File: src/rtl/pio_sm_core.sv
// pio_sm_core: PIO state-machine execution core (JMP/WAIT/MOV/SET, delay, clock divider, wrap).
// IN/OUT/PUSH/PULL/IRQ retire as timed no-ops until the FIFO/shift blocks exist.
module pio_sm_core #(
   parameter int ADDR_W = 5,
   parameter int DATA_W = 32,
   parameter int NPINS  = 8,
   parameter int DIV_W  = 16
) (
   input  logic              clk,
   input  logic              rst,
   input  logic              sm_en,
   input  logic [DIV_W-1:0]  clkdiv_int,
   input  logic [ADDR_W-1:0] wrap_top,
   input  logic [ADDR_W-1:0] wrap_bottom,
   input  logic [15:0]       instruction,
   output logic [ADDR_W-1:0] pc,
   input  logic [NPINS-1:0]  pins_in,
   input  logic              jmp_pin,
   input  logic              osr_empty,
   output logic [NPINS-1:0]  pins_out,
   output logic [NPINS-1:0]  pins_oe,
   output logic [DATA_W-1:0] x_out,
   output logic [DATA_W-1:0] y_out,
   output logic              stalled,
   output logic              exec_tick
);
   localparam int SW = NPINS < 5 ? NPINS : 5;
   logic [DIV_W-1:0]  div_cnt;
   logic [4:0]        delay_cnt;
   logic [DATA_W-1:0] x, y, src_val, rev_val, mov_val;
   logic [ADDR_W-1:0] pc_adv;
   logic [31:0]       pins_ext;
   logic [7:0]        jmp_conds;
   logic [2:0]        opc, arg;
   logic              tick, jmp_take, wait_ok;

   assign tick      = sm_en && (clkdiv_int <= DIV_W'(1) || div_cnt >= clkdiv_int - DIV_W'(1));
   assign exec_tick = tick;
   assign opc       = instruction[15:13];
   assign arg       = instruction[7:5];
   assign pc_adv    = (pc == wrap_top) ? wrap_bottom : pc + ADDR_W'(1);
   assign jmp_conds = {~osr_empty, jmp_pin, x != y, y != '0, y == '0, x != '0, x == '0, 1'b1};
   assign jmp_take  = jmp_conds[arg];
   // pins beyond NPINS read as zero through the zero-extended view
   assign pins_ext  = 32'(pins_in);
   assign wait_ok   = instruction[6] | (pins_ext[instruction[4:0]] == instruction[7]);
   assign src_val   = instruction[2:0] == 3'd0 ? DATA_W'(pins_in) :
                      instruction[2:0] == 3'd1 ? x :
                      instruction[2:0] == 3'd2 ? y : '0;
   for (genvar g = 0; g < DATA_W; g++) begin : g_rev
      assign rev_val[g] = src_val[DATA_W-1-g];
   end
   assign mov_val   = instruction[4:3] == 2'b01 ? ~src_val :
                      instruction[4:3] == 2'b10 ? rev_val : src_val;
   assign x_out     = x;
   assign y_out     = y;

   always_ff @(posedge clk) begin
      if (rst) begin
         pc        <= '0;
         x         <= '0;
         y         <= '0;
         pins_out  <= '0;
         pins_oe   <= '0;
         delay_cnt <= '0;
         div_cnt   <= '0;
         stalled   <= 1'b0;
      end else if (!sm_en) begin
         div_cnt <= '0;
      end else begin
         div_cnt <= tick ? '0 : div_cnt + DIV_W'(1);
         if (tick && delay_cnt != 5'd0) begin
            delay_cnt <= delay_cnt - 5'd1;
            stalled   <= 1'b0;
         end else if (tick) begin
            stalled   <= 1'b0;
            delay_cnt <= instruction[12:8];
            pc        <= pc_adv;
            case (opc)
               3'b000: begin
                  if (arg == 3'b010) x <= x - DATA_W'(1);
                  if (arg == 3'b100) y <= y - DATA_W'(1);
                  if (jmp_take) pc <= instruction[ADDR_W-1:0];
               end
               3'b001: if (!wait_ok) begin
                  stalled   <= 1'b1;
                  pc        <= pc;
                  delay_cnt <= '0;
               end
               3'b111: case (arg)
                  3'b000:  pins_out[SW-1:0] <= instruction[SW-1:0];
                  3'b001:  x <= DATA_W'(instruction[4:0]);
                  3'b010:  y <= DATA_W'(instruction[4:0]);
                  3'b100:  pins_oe[SW-1:0] <= instruction[SW-1:0];
                  default: ;
               endcase
               3'b101: case (arg)
                  3'b000:  pins_out <= mov_val[NPINS-1:0];
                  3'b001:  x <= mov_val;
                  3'b010:  y <= mov_val;
                  3'b101:  pc <= mov_val[ADDR_W-1:0];
                  default: ;
               endcase
               default: ;
            endcase
         end
      end
   end
endmodule

File: config.mk
export PLATFORM = ihp-sg13g2
export DESIGN_NAME = pio_sm_core
export DESIGN_NICKNAME = d
export VERILOG_FILES = /design/src/rtl/pio_sm_core.sv
export SDC_FILE = /design/constraint.sdc
export NUM_CORES = 1
export LEC_CHECK = 0
export BUFFER_PORTS_ARGS = -buffer_cell sg13g2_buf_4
export CAP_MARGIN = 20
export CORE_MARGIN = 20
export CORE_UTILIZATION = 50
export DETAILED_ROUTE_END_ITERATION = 8
export PLACE_DENSITY = 0.71
export RECOVER_POWER = 100
export SYNTH_ARGS = -nofsm -noshare
export SYNTH_HDL_FRONTEND = slang
export SYNTH_SLANG_ARGS = --single-unit
export TNS_END_PERCENT = 10
File: constraint.sdc
create_clock -name clk -period 2.7 [get_ports clk]
set_input_delay 0.135 -clock clk [delete_from_list [all_inputs] [get_ports clk]]
set_output_delay 0.135 -clock clk [all_outputs]
set_load 0.005 [all_outputs]
==> results.txt <==
* GRT Resource Usage Total: 11.4%
- Remaining DRCs: 0
* LEAKAGE: 921 nW
- Setup total negative slack on the finished layout was measured at 0 ns.
- XOR/XNOR Fraction of Synth Area: 7.71%
- Ratio of cells with drive above 1 in the final layout: 5.71%
- Of all nets on the critical path, the largest fanout is 8.
* Peak clock frequency supported by timing: 407 MHz
- The region available for standard cell placement spans 33700 um^2.
- The initial utilization of the core area, before any placement, comes to 51.4%.
- Entering global routing, the biggest net connects 17 pins.
- Clock latency on the worst-skew pair, taken at its later pin, is 0.31 ns.
* Post-Syn Area: 17300 um^2
- Share of synthesized area spent on multiplexers: 5.04%
* Wire length of the first global-routing pass: 68100 um
* Count of antenna-violating nets left after detailed routing: 0
- First-pass iteration count of the detailed router: 5
* Data arrival at the endpoint of the critical path: 2.64 ns
- Power spread over the standard cell area amounts to 189 nW/um^2.
* Kind of critical path: register to register
- After detailed routing, the number of vias per cell comes to 6.36.
* Number of cell rows: 48
* Clock slew at reported path FFs: 0.03 ns
* Initial antenna violation count: 0
* Number of different library cells in the post-synthesis netlist: 40
- Buffers added to address setup during post-CTS repair amount to 0.
* Number of synthesized register bits: 104
* Number of global-route vias before repair: 9807
- Net count, final: 1625
- Wires add up to 44300 um.
* Inserted tap cell count: 0
- Worst setup EP type: register
* Number of synthesis warnings: 1
- In this run, post-CTS hold repair placed 0 buffers.
* Last weighted congestion value of the routability-driven placer: 0.532
* Final Hold Viols: 0
- Detailed-placement wirelength estimate: 35700 um
- Count of instances resized after the clock tree is built: 0
- Across all hold checks on the routed design, the worst slack comes to 0.0321 ns.
- Reported max-cap violation count: 0
- Tmin final: 2.46 ns
- After detailed routing, the average wire length per cell comes to 28.1 um.
- Count of boundary I/O pins: 142
- The floorplan step set the die width to 226 um.
* Simple-gate share of the synthesized area: 28.0%
- The final reports fail on fanout limit.
* Number of CTS-inserted buffers: 17
- Most used flip-flop cell after synthesis: dfrbpq_1
* Growth of design area from synthesis to finish: 17.0%
- Largest family of logic cells by synthesized area: simple AND/OR/NAND/NOR gates
- Synthesized-area fraction occupied by ao, oa, aoi and oai cells: 20.2%
- TritonCTS built the clock tree.
- In this run the deepest clock path goes through 2 buffers.
- The worst setup path is launched from a register.
- Average instance area after synthesis: 13.0 um^2
- Final setup viols: 0
- The floorplan step defined a die boundary enclosing 51200 um^2.
- For the final database, setup skew stands at 0.0207 ns.
* Crit share post-route: 91.1%
- The number of antenna diodes in the final layout is 0.
* Worst Path Required: 2.88 ns
* Detailed Route Iter0 Violations: 609
- Summed over all layers, the global routing overflow is 0.
- The number of max-slew violations in the final report is 0.
* Via Count: 10000
* Sequential element share of the synthesized area: 29.4%
- Least-Margin Pin Slew: 0.449 ns
- Number of max-fanout violations in the final report: 1
- Across the VDD grid, the largest voltage drop is 8.24 mV.
- The root buffer cell chosen for the clock tree is buf_8.
- The H-tree was split into 4 levels.
- Slew Limit Headroom: 82.1%
- In this run the worst hold path is classified as input pin to register.
* # clock sinks: 104
* Outcome: complete, but fails checks
- RSZ-0062 raised after global routing: no
- In the synthesized netlist, the number of instances is 1330.
- From bottom edge to top edge, the die measures 226 um.
- The count of buffers added on input and output ports is 138.
[critical path, cell delays in order, from the launching register on]
cell	delay, ns
dfrbpq_1	0.27
nor4_1	0.37
buf_1	0.22
nand2_1	0.18
nor2_1	0.21
nand2b_1	0.18
nor2_1	0.23
nand2_1	0.17
nor4_1	0.20
a21oi_1	0.11
nand2b_1	0.10
a21oi_1	0.09
[kinds of logic (layout without fill, tap and decap cells)]
family | Yosys count | after routing
AOI/OAI and AO/OA | 352 | 352
xor gates and xnor gates | 92 | 92
and+or+nand+nor | 542 | 542
muxes | 47 | 47
buffers and inverters | 191 | 332
other | 2 | 107
DFF | 104 | 104
[report_power, final]
group	switching [W]	internal, W
combinational	0.000209	0.000148
sequential	0.00000158	0.00209
clock	0.000487	0.000897
total	0.000697	0.00313
[area by class of cell]
cell class	instances	area [um^2]
clock buffers	17	749
clock inverters	8	43.5
fillers	1933	13400
inverters	43	234
multi-input cells	1033	10500
flip-flops and latches	104	5090
tie cells	107	777
repair buffers	264	2870
[layout by cell type, fill, tap and decap left out, types with 26 or more instances in the layout]
master	n
buf_4	54
buf_1	132
a21oi_1	150
dfrbpq_1	104
inv_1	51
nand3_1	26
nor2_1	156
tiehi	104
nor4_1	28
nand2b_1	47
nor3_1	47
a22oi_1	46
dlygate4sd2_1	78
xor2_1	35
nand4_1	27
mux2_1	46
nor2b_1	51
xnor2_1	57
nand2_1	70
o21ai_1	113
[synth_stat cells, types with 10 or more instances]
cell / count / area share (%)
a22oi_1: 46 / 2.9
nor4_1: 27 / 1.7
dfrbpq_1: 104 / 29
nand2b_1: 46 / 2.4
buf_8: 10 / 1.4
and2_1: 20 / 1.0
buf_1: 116 / 4.9
mux2_1: 46 / 4.8
nand4_1: 27 / 1.7
o21ai_1: 113 / 5.9
a221oi_1: 19 / 1.6
xnor2_1: 57 / 4.8
a21o_1: 19 / 1.4
nand2_1: 70 / 2.9
nor2_1: 156 / 6.5
nand3_1: 26 / 1.4
a21oi_1: 144 / 7.5
inv_1: 42 / 1.3
or2_1: 23 / 1.2
nor3_1: 47 / 2.5
buf_4: 13 / 1.1
xor2_1: 35 / 2.9
nand2b_2: 12 / 1.0
nor2b_1: 51 / 2.7
[per-layer routing]
metal / routed length, um / share of wire (%) / track usage (%) / up-vias
Metal5: 9 / 0.020 / 0 / -
Metal4: 2490 / 5.6 / 0.206 / 2
Metal3: 19700 / 45 / 18.1 / 395
Metal2: 22000 / 50 / 28.5 / 4596
Metal1: - / - / - / 5026
[registers in the layout (all words and copies together), names as in the netlist]
name       cells
x_out         32
y_out         32
div_cnt       16
pins_out       8
delay_cnt      5
pc             5
pins_oe        5
stalled        1
[per-stage QoR]
step	setup slack [ns]	cells	power, W	area (um^2)	util [%]
after global routing	0.0385	1576	0.00395	20300	60.2
after floorplan	0.732	1435	0.00235	18100	-
after global placement	0.232	1551	0.00245	19600	58.1
final	0.242	1576	0.00383	20300	60.2
after detailed placement	0.0970	1551	0.00246	19600	58.1
after CTS	0.351	1576	0.00384	20400	60.5
[worst paths after layout]
kind | endpoint | cells after the start | startpoint | slack (ns)
worst max-delay path | x_out[15] | 11 | x_out[1] | 0.24
worst min-delay path | div_cnt[8] | 3 | sm_en | 0.03
worst max register to register | x_out[15] | 11 | x_out[1] | 0.24
worst min register to register | stalled | 2 | stalled | 0.30
(Power assumes the default switching activity.)
